$ cat src/rtl/mem_port_arbiter_if.sv
// mem_port_arbiter_if: fetch port, data port and memory bus of the shared single-port memory
//   slave  - arbiter side: takes requests and m_rdata, drives grants, returns, stalls, memory controls
//   master - pipeline + memory side: the mirror image
interface mem_port_arbiter_if #(
    parameter int ADDR_W = 8,
    parameter int DATA_W = 32
);
    logic              i_req;
    logic [ADDR_W-1:0] i_addr;
    logic              i_flush;
    logic              i_gnt;
    logic              i_valid;
    logic [DATA_W-1:0] i_rdata;
    logic              i_stall;
    logic              d_req;
    logic              d_we;
    logic [ADDR_W-1:0] d_addr;
    logic [DATA_W-1:0] d_wdata;
    logic              d_gnt;
    logic              d_valid;
    logic [DATA_W-1:0] d_rdata;
    logic              d_stall;
    logic              m_en;
    logic              m_we;
    logic [ADDR_W-1:0] m_addr;
    logic [DATA_W-1:0] m_wdata;
    logic [DATA_W-1:0] m_rdata;
    modport slave (
        input  i_req, i_addr, i_flush, d_req, d_we, d_addr, d_wdata, m_rdata,
        output i_gnt, i_valid, i_rdata, i_stall, d_gnt, d_valid, d_rdata, d_stall,
               m_en, m_we, m_addr, m_wdata
    );
    modport master (
        output i_req, i_addr, i_flush, d_req, d_we, d_addr, d_wdata, m_rdata,
        input  i_gnt, i_valid, i_rdata, i_stall, d_gnt, d_valid, d_rdata, d_stall,
               m_en, m_we, m_addr, m_wdata
    );
endinterface

$ cat src/rtl/mem_port_arbiter.sv
// mem_port_arbiter: shares one sync-read memory between the fetch port and the MEM-stage data port
//   clk, rst - clock and synchronous active-high reset
//   bus      - fetch request/grant/return, data request/grant/return, per-port stalls, memory bus
module mem_port_arbiter #(
    parameter int ADDR_W     = 8,
    parameter int DATA_W     = 32,
    parameter int STARVE_MAX = 3
) (
    input logic          clk,
    input logic          rst,
    mem_port_arbiter_if.slave bus
);
    typedef enum logic [1:0] {NONE, FETCH, DATA} pend_t;
    pend_t             pend_q, pend_d;
    logic [3:0]        starve_q, starve_d;
    logic [DATA_W-1:0] i_rdata_q, i_rdata_d, d_rdata_q, d_rdata_d;
    logic              fetch_ok, starved, i_gnt, d_gnt, i_valid, d_valid;
    always_comb begin
        fetch_ok  = bus.i_req & ~bus.i_flush & ~rst;
        starved   = starve_q == 4'(STARVE_MAX);
        // data has priority unless fetch has waited through STARVE_MAX data grants
        d_gnt     = bus.d_req & ~rst & ~(fetch_ok & starved);
        i_gnt     = fetch_ok & ~d_gnt;
        // a flush in the return cycle squashes the fetch data
        i_valid   = ~rst & (pend_q == FETCH) & ~bus.i_flush;
        d_valid   = ~rst & (pend_q == DATA);
        pend_d    = i_gnt ? FETCH : (d_gnt & ~bus.d_we) ? DATA : NONE;
        starve_d  = (i_gnt | ~bus.i_req) ? 4'd0 :
                    (d_gnt & fetch_ok & ~starved) ? starve_q + 4'd1 : starve_q;
        i_rdata_d = i_valid ? bus.m_rdata : i_rdata_q;
        d_rdata_d = d_valid ? bus.m_rdata : d_rdata_q;
    end
    always_ff @(posedge clk) begin
        if (rst) begin
            pend_q    <= NONE;
            starve_q  <= 4'd0;
            i_rdata_q <= '0;
            d_rdata_q <= '0;
        end else begin
            pend_q    <= pend_d;
            starve_q  <= starve_d;
            i_rdata_q <= i_rdata_d;
            d_rdata_q <= d_rdata_d;
        end
    end
    // read data passes straight through in the return cycle and is held afterwards
    assign bus.i_gnt   = i_gnt;
    assign bus.i_valid = i_valid;
    assign bus.i_rdata = i_rdata_d;
    assign bus.i_stall = ~rst & bus.i_req & ~i_gnt;
    assign bus.d_gnt   = d_gnt;
    assign bus.d_valid = d_valid;
    assign bus.d_rdata = d_rdata_d;
    // a data read keeps MEM stalled from its grant through its return cycle
    assign bus.d_stall = ~rst & ((bus.d_req & ~d_gnt) | (d_gnt & ~bus.d_we) | d_valid);
    assign bus.m_en    = i_gnt | d_gnt;
    assign bus.m_we    = d_gnt & bus.d_we;
    assign bus.m_addr  = i_gnt ? bus.i_addr : d_gnt ? bus.d_addr : '0;
    assign bus.m_wdata = d_gnt ? bus.d_wdata : '0;
endmodule

$ cat src/flat_wrapper.sv
// flat-port wrapper written by rule: the top's interface ports become plain ports
module mem_port_arbiter_flat 
#(
    parameter int ADDR_W     = 8,
    parameter int DATA_W     = 32,
    parameter int STARVE_MAX = 3
)
  (clk, rst, bus_i_req, bus_i_addr, bus_i_flush, bus_d_req, bus_d_we, bus_d_addr, bus_d_wdata, bus_m_rdata, bus_i_gnt, bus_i_valid, bus_i_rdata, bus_i_stall, bus_d_gnt, bus_d_valid, bus_d_rdata, bus_d_stall, bus_m_en, bus_m_we, bus_m_addr, bus_m_wdata);
  mem_port_arbiter_if #(.ADDR_W(ADDR_W), .DATA_W(DATA_W)) bus_i ();
  input logic clk;
  input logic rst;
  input wire logic [$bits(bus_i.i_req)-1:0] bus_i_req;
  input wire logic [$bits(bus_i.i_addr)-1:0] bus_i_addr;
  input wire logic [$bits(bus_i.i_flush)-1:0] bus_i_flush;
  input wire logic [$bits(bus_i.d_req)-1:0] bus_d_req;
  input wire logic [$bits(bus_i.d_we)-1:0] bus_d_we;
  input wire logic [$bits(bus_i.d_addr)-1:0] bus_d_addr;
  input wire logic [$bits(bus_i.d_wdata)-1:0] bus_d_wdata;
  input wire logic [$bits(bus_i.m_rdata)-1:0] bus_m_rdata;
  output wire logic [$bits(bus_i.i_gnt)-1:0] bus_i_gnt;
  output wire logic [$bits(bus_i.i_valid)-1:0] bus_i_valid;
  output wire logic [$bits(bus_i.i_rdata)-1:0] bus_i_rdata;
  output wire logic [$bits(bus_i.i_stall)-1:0] bus_i_stall;
  output wire logic [$bits(bus_i.d_gnt)-1:0] bus_d_gnt;
  output wire logic [$bits(bus_i.d_valid)-1:0] bus_d_valid;
  output wire logic [$bits(bus_i.d_rdata)-1:0] bus_d_rdata;
  output wire logic [$bits(bus_i.d_stall)-1:0] bus_d_stall;
  output wire logic [$bits(bus_i.m_en)-1:0] bus_m_en;
  output wire logic [$bits(bus_i.m_we)-1:0] bus_m_we;
  output wire logic [$bits(bus_i.m_addr)-1:0] bus_m_addr;
  output wire logic [$bits(bus_i.m_wdata)-1:0] bus_m_wdata;
  assign bus_i.i_req = bus_i_req;
  assign bus_i.i_addr = bus_i_addr;
  assign bus_i.i_flush = bus_i_flush;
  assign bus_i.d_req = bus_d_req;
  assign bus_i.d_we = bus_d_we;
  assign bus_i.d_addr = bus_d_addr;
  assign bus_i.d_wdata = bus_d_wdata;
  assign bus_i.m_rdata = bus_m_rdata;
  assign bus_i_gnt = bus_i.i_gnt;
  assign bus_i_valid = bus_i.i_valid;
  assign bus_i_rdata = bus_i.i_rdata;
  assign bus_i_stall = bus_i.i_stall;
  assign bus_d_gnt = bus_i.d_gnt;
  assign bus_d_valid = bus_i.d_valid;
  assign bus_d_rdata = bus_i.d_rdata;
  assign bus_d_stall = bus_i.d_stall;
  assign bus_m_en = bus_i.m_en;
  assign bus_m_we = bus_i.m_we;
  assign bus_m_addr = bus_i.m_addr;
  assign bus_m_wdata = bus_i.m_wdata;
  mem_port_arbiter #(.ADDR_W(ADDR_W), .DATA_W(DATA_W), .STARVE_MAX(STARVE_MAX)) u_core (.clk(clk), .rst(rst), .bus(bus_i));
endmodule
$ cat config.mk
export PLATFORM = ihp-sg13g2
export DESIGN_NAME = mem_port_arbiter_flat
export DESIGN_NICKNAME = d
export VERILOG_FILES = /design/src/rtl/mem_port_arbiter_if.sv /design/src/rtl/mem_port_arbiter.sv /design/src/flat_wrapper.sv
export SDC_FILE = /design/constraint.sdc
export NUM_CORES = 1
export LEC_CHECK = 0
export BUFFER_PORTS_ARGS = -buffer_cell sg13g2_buf_4
export CAP_MARGIN = 30
export CORE_AREA = 18 18 154 157
export DETAILED_ROUTE_END_ITERATION = 16
export DIE_AREA = 0 0 172 175
export SYNTH_ARGS = -nofsm -noshare
export SYNTH_HDL_FRONTEND = slang
export SYNTH_SLANG_ARGS = --single-unit
$ cat constraint.sdc
create_clock -name clk -period 1.2 [get_ports clk]
set_clock_uncertainty 0.15 [all_clocks]
set_input_delay 0.18 -clock clk [delete_from_list [all_inputs] [get_ports clk]]
set_output_delay 0.18 -clock clk [all_outputs]
set_load 0.05 [all_outputs]
==> results.tsv, run 1 <==
metric	value	unit
status	finished with violations	
violations	fanout limit, setup timing	
placement.io_buffers	197	
clock_path_buffers	2	
routedLengthmetal2	9.56	mm
cts-root-buf	buf_4	
fin_hold_ws	4.11	ps
dr.pass1.iters	4	
worstSkewPairLatency	330	ps
yosysWarnings	1	
n_tap_cell	0	
cp_num_buf_inv	3	
grt-ovfl-total	0	
initial_core_util	0.343	
ff2ff_path_depth	7	
wl_metal4	90	um
switching_share	0.187	
setup_viol	137	
clkSinkCount	70	
r2r_slack	-40	ps
crit_path_top_delay_cell	dfrbpq_1	
hold_end	u_core.i_rdata_q[14]	
finalSetupTns	-39730	ps
cp.required	870	ps
cp_max_fo	7	
seq_power_share	0.548	
layout-drive-gt1-share	0.526	
reg2reg_from	u_core.pend_q[1]	
synth_area	6320	um^2
track_usage	0.0808	
worst_slack	-413	ps
ys_seq_area_frac	0.542	
intPower	4.76	mW
layout_common_cells	buf_8, buf_4, buf_1	
drt-vias-per-instance	4.57	
metal2_usage	0.193	
ios	198	
antenna_found_initial	0	
endpoint_kind	primary output	
nets	799	
r2r-end	u_core.i_rdata_q[9]	
num_vias	3295	
relSlewSlack	0.923	
grt_max_degree	17	
min_from	bus_m_rdata[14]	
htree_levels	4	
die_h	175	um
grt_pass1_wl	26.8	mm
ir_worst_vdd	5.36	mV
drc_errors	0	
rsz0062_at_grt	yes	
antenna_cells	0	
crit_type	flop to primary output	
power.density	461	nW/um^2
cts_tree	done	
dr_wl_metal3	8.28	mm
ys_ff_latch	70	
finalHoldViolCount	0	
syn_avg_cell_area	19.8	um^2
clkSlewWorstSetupHoldPaths	30	ps
synth_area_leaders	dfrbpq_1, mux2_1, nor2b_1	
power_switching	1.09	mW
grt_busiest_layer	Metal2	
use_metal3	0.135	
path_cells	and2_1, nand4_1, and2_2, buf_1, buf_8, and2_2, buf_8	
clkPwrFrac	0.288	
synth_top_area_cell	dfrbpq_1	
fanout_violations	1	
syn_inst	320	
gp_congestion	0.631	
fin_crit_sh	1.34	
timing.fmax	620	MHz
cp.arrival	1280	ps
dieArea	30100	um^2
finalMaxSlewViolations	0	
ant_nets	0	
cts_made_buffers	17	
grtUsagemetal4	0	
cp_top_family	simple AND/OR/NAND/NOR gates	
cpPeakStageDelay	180	ps
synth_cell_types	21	
final_common_cell	buf_8	
power.leakage	528	nW
hold_buffers	11	
crit_path_start_kind	flop	
period_needed	1610	ps
dp_hpwl	13.9	mm
post_drt_wl_per_cell	24.9	um
netlist.area_leader.share	0.542	
core	18400	um^2
maxCapViolCount	0	
grt_pass1_vias	3815	
combPwrFrac	0.164	
fp-row-count	36	
die_x	172	um
worst_pin_slew	194	ps
hold_class	input port to flop	
synthToLayoutAreaGrowth	101	%
drtIter0Drc	153	
routed_wl	17.9	mm
holdPathStages	3	
-- sequential cells by signal (all words and copies together), names as in the netlist --
register / flops
u_core.pend_q: 2
u_core.starve_q: 4
u_core.i_rdata_q: 32
u_core.d_rdata_q: 32
-- worst max path at each step --
stage / startpoint / endpoint / slack [ps] / cells past startpoint
6_report: u_core.starve_q[0] / bus_m_wdata[17] / -410 / 7
5_1_grt: u_core.starve_q[1] / bus_m_wdata[17] / -500 / 7
4_1_cts: u_core.starve_q[1] / bus_m_wdata[22] / -410 / 7
3_5_place_dp: rst / bus_d_rdata[25] / -170 / 6
3_3_place_gp: rst / bus_d_rdata[25] / -180 / 6
2_1_floorplan: rst / bus_m_addr[0] / -180 / 6
-- cells by family after synthesis --
group           synth area share
mux                        0.187
other cells              0.00115
compound gates            0.0212
xor+xnor                 0.00230
simple gates               0.186
flops                      0.542
buf+inv                   0.0600
-- tightest hold or removal path: cells and delay by family --
family / cells / cell delay (ps)
simple gates: 1 / 70
mux: 1 / 140
buf+inv: 1 / 60
-- stage by stage --
stage          std cells   util  instance area (um^2)  power, mW  setup WS [ps]
2_1_floorplan        389      -                  7290       3.67           -175
3_3_place_gp         657  0.567                 10400       4.01           -180
3_5_place_dp         657  0.567                 10400       4.01           -174
4_1_cts              727  0.673                 12400       5.85           -415
5_1_grt              721  0.689                 12700       6.05           -505
6_report             721  0.689                 12700       5.85           -413
-- power by group through the flow --
stage | Clock [mW] | Combinational, mW | Sequential [mW]
6_report | 1.68 | 0.962 | 3.20
5_1_grt | 1.84 | 1.01 | 3.20
4_1_cts | 1.73 | 0.922 | 3.20
3_5_place_dp | 0 | 0.776 | 3.24
3_3_place_gp | 0 | 0.770 | 3.24
2_1_floorplan | 0 | 0.435 | 3.23
-- layout make-up --
| cell class | count | area [um^2] |
|---|---|---|
| Clock buffer | 17 | 392 |
| Inverter | 16 | 96.2 |
| Clock inverter | 10 | 54.4 |
| Timing Repair Buffer | 328 | 5450 |
| Multi-Input combinational cell | 210 | 2760 |
| Tie cell | 70 | 508 |
| Fill cell | 823 | 5730 |
| Sequential cell | 70 | 3430 |
-- cell usage after synthesis --
master,number
a21o_1,2
a21oi_1,3
and2_1,37
buf_1,8
buf_2,2
buf_4,10
buf_8,3
dfrbpq_1,70
inv_1,16
mux2_1,65
nand2_1,4
nand2b_1,2
nand3_1,9
nand4_1,5
nor2_1,3
nor2_2,1
nor2b_1,66
nor3_1,3
o21ai_1,9
tiehi,1
xor2_1,1
-- timing repair --
| item | in CTS | in global routing |
|---|---|---|
| setup endpoints to repair | 133 | 165 |
| hold endpoints to repair | 23 | 9 |
| setup buffers | 43 | 36 |
| gates resized for setup | 122 | 54 |
| pin swaps | 9 | 7 |
-- routing by layer --
metal / share of wire / up-vias
Metal4: 0.0050 / 0
Metal1: - / 1826
Metal5: 0 / -
Metal3: 0.46 / 21
Metal2: 0.53 / 1448
Power figures use the tool's default switching activity.
==> run 2, diff against run 1 <==
Settings changed: REMOVE_ABC_BUFFERS set to 1.
==> run 2 against run 1 <==
Against the previous run:
- the run ends with hold timing, fanout limit, setup timing unresolved
- count of clock-buffer cells in the layout unchanged
- via count increased by 0.46%
- first-iteration DRC count down 35%
- critical path type unchanged
- cell area is 0.74% lower
==> results.tsv, run 2 (synthesis gave the netlist of run 1 again) <==
metric	value	unit	change
rsz0062_at_grt	yes		
ir_worst_vdd	7.40	mV	+38%
power.leakage	523	nW	-0.78%
n_tap_cell	0		unchanged
die_x	172	um	unchanged
antenna_cells	0		unchanged
period_needed	1580	ps	-28.7 ps
grt-ovfl-total	0		unchanged
endpoint_kind	primary output		
drtIter0Drc	99		-35%
place_area	10400	um^2	-0.63%
setup_viol	124		-9.5%
clkSlewWorstSetupHoldPaths	30	ps	about the same
crit_path_start_kind	flop		
placed_cells	674		+2.6%
post_drt_wl_per_cell	25.6	um	+2.9%
cts-root-buf	buf_4		
die_h	175	um	unchanged
dr.pass1.iters	4		unchanged
clock_path_buffers	2		unchanged
fp-row-count	36		unchanged
stdcell_count	730		+1.2%
multi_input_area	2640	um^2	-4.5%
layout-drive-gt1-share	0.433		-0.0928
worst_slack	-384	ps	+28.7 ps
cp.required	870	ps	about the same
gp_congestion	0.626		-0.82%
hold_buffers	4		-7
final_common_cell	buf_8		
grt_pass1_wl	27.5	mm	+2.6%
cp_max_fo	7		unchanged
clkSinkCount	70		unchanged
dieArea	30100	um^2	unchanged
nets	808		+1.1%
placement.io_buffers	197		unchanged
cts_made_buffers	17		unchanged
ios	198		unchanged
cp_top_family	simple AND/OR/NAND/NOR gates		
crit_type	flop to primary output		
seq_area	3430	um^2	about the same
relSlewSlack	0.922		about the same
cts_tree	done		
worstSkewPairLatency	330	ps	about the same
reg_top3	u_core.d_rdata_q: 32 flops, u_core.i_rdata_q: 32 flops, u_core.starve_q: 4 flops		
dp_hpwl	14.2	mm	+2.2%
finalSetupTns	-37740	ps	+1990 ps
fill_cells	829		+0.73%
finalMaxSlewViolations	0		unchanged
cp_num_buf_inv	2		-1
stdcell_area	12600	um^2	-0.74%
cp.arrival	1250	ps	-30 ps
worst_pin_slew	195	ps	+1.03 ps
routed_wl	18.7	mm	+4.1%
maxCapViolCount	0		unchanged
antenna_found_initial	0		unchanged
violations	hold timing, fanout limit, setup timing		
power.density	462	nW/um^2	+0.34%
grt_pass1_vias	3848		+0.87%
ant_nets	0		unchanged
layout_common_cells	buf_8, buf_4, buf_1		
core	18400	um^2	unchanged
synthToLayoutAreaGrowth	99.3	%	
crit_path_top_delay_cell	and2_2		
hold_class	input port to flop		
drt-vias-per-instance	4.53		-0.78%
initial_core_util	0.343		unchanged
timing.fmax	631	MHz	+1.8%
fanout_violations	1		unchanged
grt_max_degree	17		unchanged
fin_hold_ws	-0.512	ps	-4.62 ps
drc_errors	0		unchanged
finalPower	5.83	mW	-0.41%
cpPeakStageDelay	200	ps	+20 ps
finalHoldViolCount	1		+1
path_cells	nor2_2, nand4_1, and2_2, buf_8, and2_1, buf_4		
status	finished with violations		
fin_crit_sh	1.32		-0.0239
num_vias	3310		+0.46%
htree_levels	4		unchanged
track_usage	0.0825		+0.00171
## run 2: where the power goes
| part | switching, mW | internal [mW] | total (mW) |
|---|---|---|---|
| Combinational | 0.441 | 0.509 | 0.950 |
| Clock | 0.645 | 1.03 | 1.67 |
| Sequential | 0.00570 | 3.20 | 3.20 |
| Total | 1.09 | 4.74 | 5.83 |
## run 2: worst reg2reg max path, delay by kind of cell (launching register included)
kind | cells | stage delay (ps)
flops | 1 | 190
buf+inv | 9 | 620
simple gates | 4 | 490
## run 2: stage by stage
step / setup WS (ps) / hold WS [ps] / util
global placement: -163 / 164 / 0.563
global route: -475 / -5.42 / 0.684
detailed placement: -185 / 169 / 0.563
CTS: -399 / -24.4 / 0.662
floorplan: -1910 / 82.8 / -
finish: -384 / -0.512 / 0.684
## run 2: path summary, 6_finish.rpt
check	from	endpoint	slack [ps]	depth (start not counted)
worst max-delay path	u_core.starve_q[2]	bus_m_wdata[17]	-380	6
worst min-delay path	bus_m_rdata[23]	u_core.d_rdata_q[23]	-0.5	3
worst max register to register	u_core.starve_q[2]	u_core.pend_q[1]	-360	13
worst min register to register	u_core.starve_q[0]	u_core.starve_q[0]	220	3
## run 2: metal layers
metal | GRT usage | vias up | part of all wire | wire length, um
Metal3 | 0.147 | 34 | 0.49 | 9070
Metal5 | 0 | - | 0 | 0
Metal1 | - | 1842 | - | -
Metal2 | 0.186 | 1434 | 0.50 | 9320
Metal4 | 0 | 0 | 0.015 | 281
## run 2: what timing repair did
action                                 in CTS  in global routing
setup endpoints to repair                 137                167
pin swaps                                  23                 24
endpoints found under the hold margin      12                  1
resized for setup                         122                 90
setup buffers                              59                 57
## run 2: layout make-up
type | count | share of cell area
inverters | 16 | 0.00850
tie cells | 70 | 0.0403
repair buffers | 337 | 0.434
clock buffers | 17 | 0.0311
multi-input cells | 210 | 0.209
clock inverters | 10 | 0.00432
flip-flops and latches | 70 | 0.272
==> run 3, diff against run 2 <==
Settings changed: CELL_PAD_IN_SITES_DETAIL_PLACEMENT set to 0, CELL_PAD_IN_SITES_GLOBAL_PLACEMENT set to 1, CORE_AREA 18 18 154 157 to 18 18 158 161, DIE_AREA 0 0 172 175 to 0 0 176 179, PLACE_DENSITY_LB_ADDON set to 0.1.
==> run 3 against run 2 <==
Against the previous run:
- the flow finishes with violations (fanout limit, setup timing)
- combinational power shrank 2%
- power grew 20%
- flip-flop and latch count is the same
- critical path type unchanged
- die area grew 4.7%
- cell area grew 1.1%
- via count shrank 2.0%
- first-iteration DRC count grew 21%
==> results.tsv, run 3 (synthesis gave the netlist of run 1 again) <==
metric	value	unit	change
min_from	bus_m_rdata[7]		
cp_max_fo	6		-1
power.leakage	580	nW	+11%
stdcell_count	737		+0.96%
finalPower	6.99	mW	+20%
placed_cells	665		-1.3%
worst_slack	-322	ps	+62.9 ps
grt_max_degree	17		unchanged
finalMaxSlewViolations	0		unchanged
dieArea	31500	um^2	+4.7%
drtIter0Drc	120		+21%
ios	198		unchanged
dr.pass1.iters	4		unchanged
drc_errors	0		unchanged
fp-row-count	37		+2.8%
top_layer_used	Metal4		
maxCapViolCount	0		unchanged
layout-drive-gt1-share	0.393		-0.0394
cp_top_family	buffers and inverters		
r2r-end	u_core.starve_q[1]		
layout_common_cells	buf_4, buf_1, buf_8		
finalSetupTns	-33490	ps	+4250 ps
ant_nets	0		unchanged
relSlewSlack	0.930		+0.00750
period_needed	1520	ps	-62.9 ps
dr_wl_metal3	8.83	mm	-2.7%
num_vias	3243		-2.0%
routedLengthmetal2	9.47	mm	+1.6%
clock_path_buffers	2		unchanged
dp_hpwl	14.1	mm	-0.69%
grt_pass1_wl	26.8	mm	-2.5%
cp.arrival	1190	ps	-60 ps
timing.fmax	657	MHz	+4.1%
placement.io_buffers	197		unchanged
holdPathStages	3		unchanged
grt_pass1_vias	3641		-5.4%
clkSlewWorstSetupHoldPaths	30	ps	about the same
stdcell_area	12700	um^2	+1.1%
place_area	10300	um^2	-1.0%
die_x	176	um	+2.3%
power.density	549	nW/um^2	+19%
endpoint_kind	primary output		
nets	815		+0.87%
reg2reg_from	u_core.starve_q[0]		
cts_tree	done		
post_drt_wl_per_cell	25.0	um	-2.4%
crit_path_frequent_cell	buf_8		
fin_crit_sh	1.27		-0.0524
core	19500	um^2	+6.1%
wl_metal4	99	um	-65%
htree_levels	4		unchanged
antenna_cells	0		unchanged
grt-ovfl-total	0		unchanged
r2r_slack	-270	ps	+90 ps
worstSkewPairLatency	290	ps	-40 ps
synthToLayoutAreaGrowth	101	%	
cts-root-buf	buf_8		
worst_pin_slew	176	ps	-18.8 ps
track_usage	0.0782		-0.00429
clkSinkCount	70		unchanged
finalHoldViolCount	0		-1
drt-vias-per-instance	4.40		-3.0%
violations	fanout limit, setup timing		
fanout_violations	1		unchanged
reg_top3	u_core.d_rdata_q: 32 flops, u_core.i_rdata_q: 32 flops, u_core.starve_q: 4 flops		
final_common_cell	buf_4		
hold_end	u_core.d_rdata_q[7]		
rsz0062_at_grt	yes		
routed_wl	18.4	mm	-1.5%
initial_core_util	0.324		-0.0196
crit_path_start_kind	flop		
fill_cells	942		+14%
n_tap_cell	0		unchanged
path_cells	inv_2, nor3_2, buf_2, buf_8, buf_1, mux2_1, buf_8		
gp_congestion	0.623		-0.38%
setup_viol	129		+4.0%
hold_class	input port to flop		
ff2ff_path_depth	15		+2
crit_type	flop to primary output		
cts_made_buffers	17		unchanged
ir_worst_vdd	7.05	mV	-4.7%
cp.required	870	ps	about the same
status	finished with violations		
antenna_found_initial	0		unchanged
cpPeakStageDelay	190	ps	about the same
crit_path_top_delay_cell	mux2_1		
die_h	179	um	+2.3%
cp_num_buf_inv	5		+3
## run 3: cell types whose count changed in the layout (fill, tap and decap cells not counted), moves of 3 or more
cell	delta
buf_16	+15
buf_8	-35
buf_2	-14
nor2b_2	-12
buf_1	+18
mux2_2	-3
mux2_1	+3
nor2b_1	+12
buf_4	+24
## run 3: layer usage
layer   track usage  vias to the layer above
Metal5            0                        -
Metal4            0                        0
Metal3        0.136                       12
Metal2        0.182                     1370
Metal1            -                     1861
## run 3: repair_timing
item | in CTS | in global routing
pin swaps | 26 | 18
endpoints found under the hold margin | 6 | 0
setup endpoints to repair | 139 | 167
hold buffers | 3 | 0
setup buffers | 35 | 33
gates resized for setup | 100 | 62
cloned | 0 | 0
## run 3: worst max path at each step
stage	from	end	slack, ps	cells after the start
global route	u_core.pend_q[1]	bus_i_rdata[5]	-430	6
finish	u_core.pend_q[1]	bus_d_rdata[28]	-320	7
detailed placement	rst	bus_m_wdata[24]	-250	7
CTS	u_core.starve_q[1]	bus_m_wdata[24]	-350	6
global placement	rst	bus_d_rdata[30]	-220	6
floorplan	rst	u_core.d_rdata_q[0]	-1910	3
## run 3: area by class of cell
cell class	count	area (um^2)	area share
clock inverters	10	54.4	0.00428
inverters	16	99.8	0.00784
tie cells	70	508	0.0399
repair buffers	344	5300	0.417
clock buffers	17	749	0.0589
multi-input cells	210	2590	0.203
flip-flops and latches	70	3430	0.269
## run 3: per-stage QoR
stage,hold WS [ps],setup WS [ps],utilization
finish,18.1,-322,0.652
detailed placement,175,-250,0.526
CTS,2.91,-349,0.626
global placement,165,-215,0.526
floorplan,82.8,-1910,-
global route,8.66,-428,0.652
## run 3: worst reg2reg max path, stage by stage (launching register included)
cell and delay [ps]:
dfrbpq_1 180, buf_1 70, buf_1 60, buf_1 60
buf_1 60, buf_1 70, buf_1 70, buf_1 60
buf_1 60, buf_1 70, buf_1 70, buf_2 80
inv_4 30, and2_1 70, o21ai_1 100, a21oi_1 90
## run 3: power breakdown
part | internal [mW] | switching, mW
sequential | 3.20 | 0.00589
clock | 2.02 | 0.836
combinational | 0.501 | 0.432
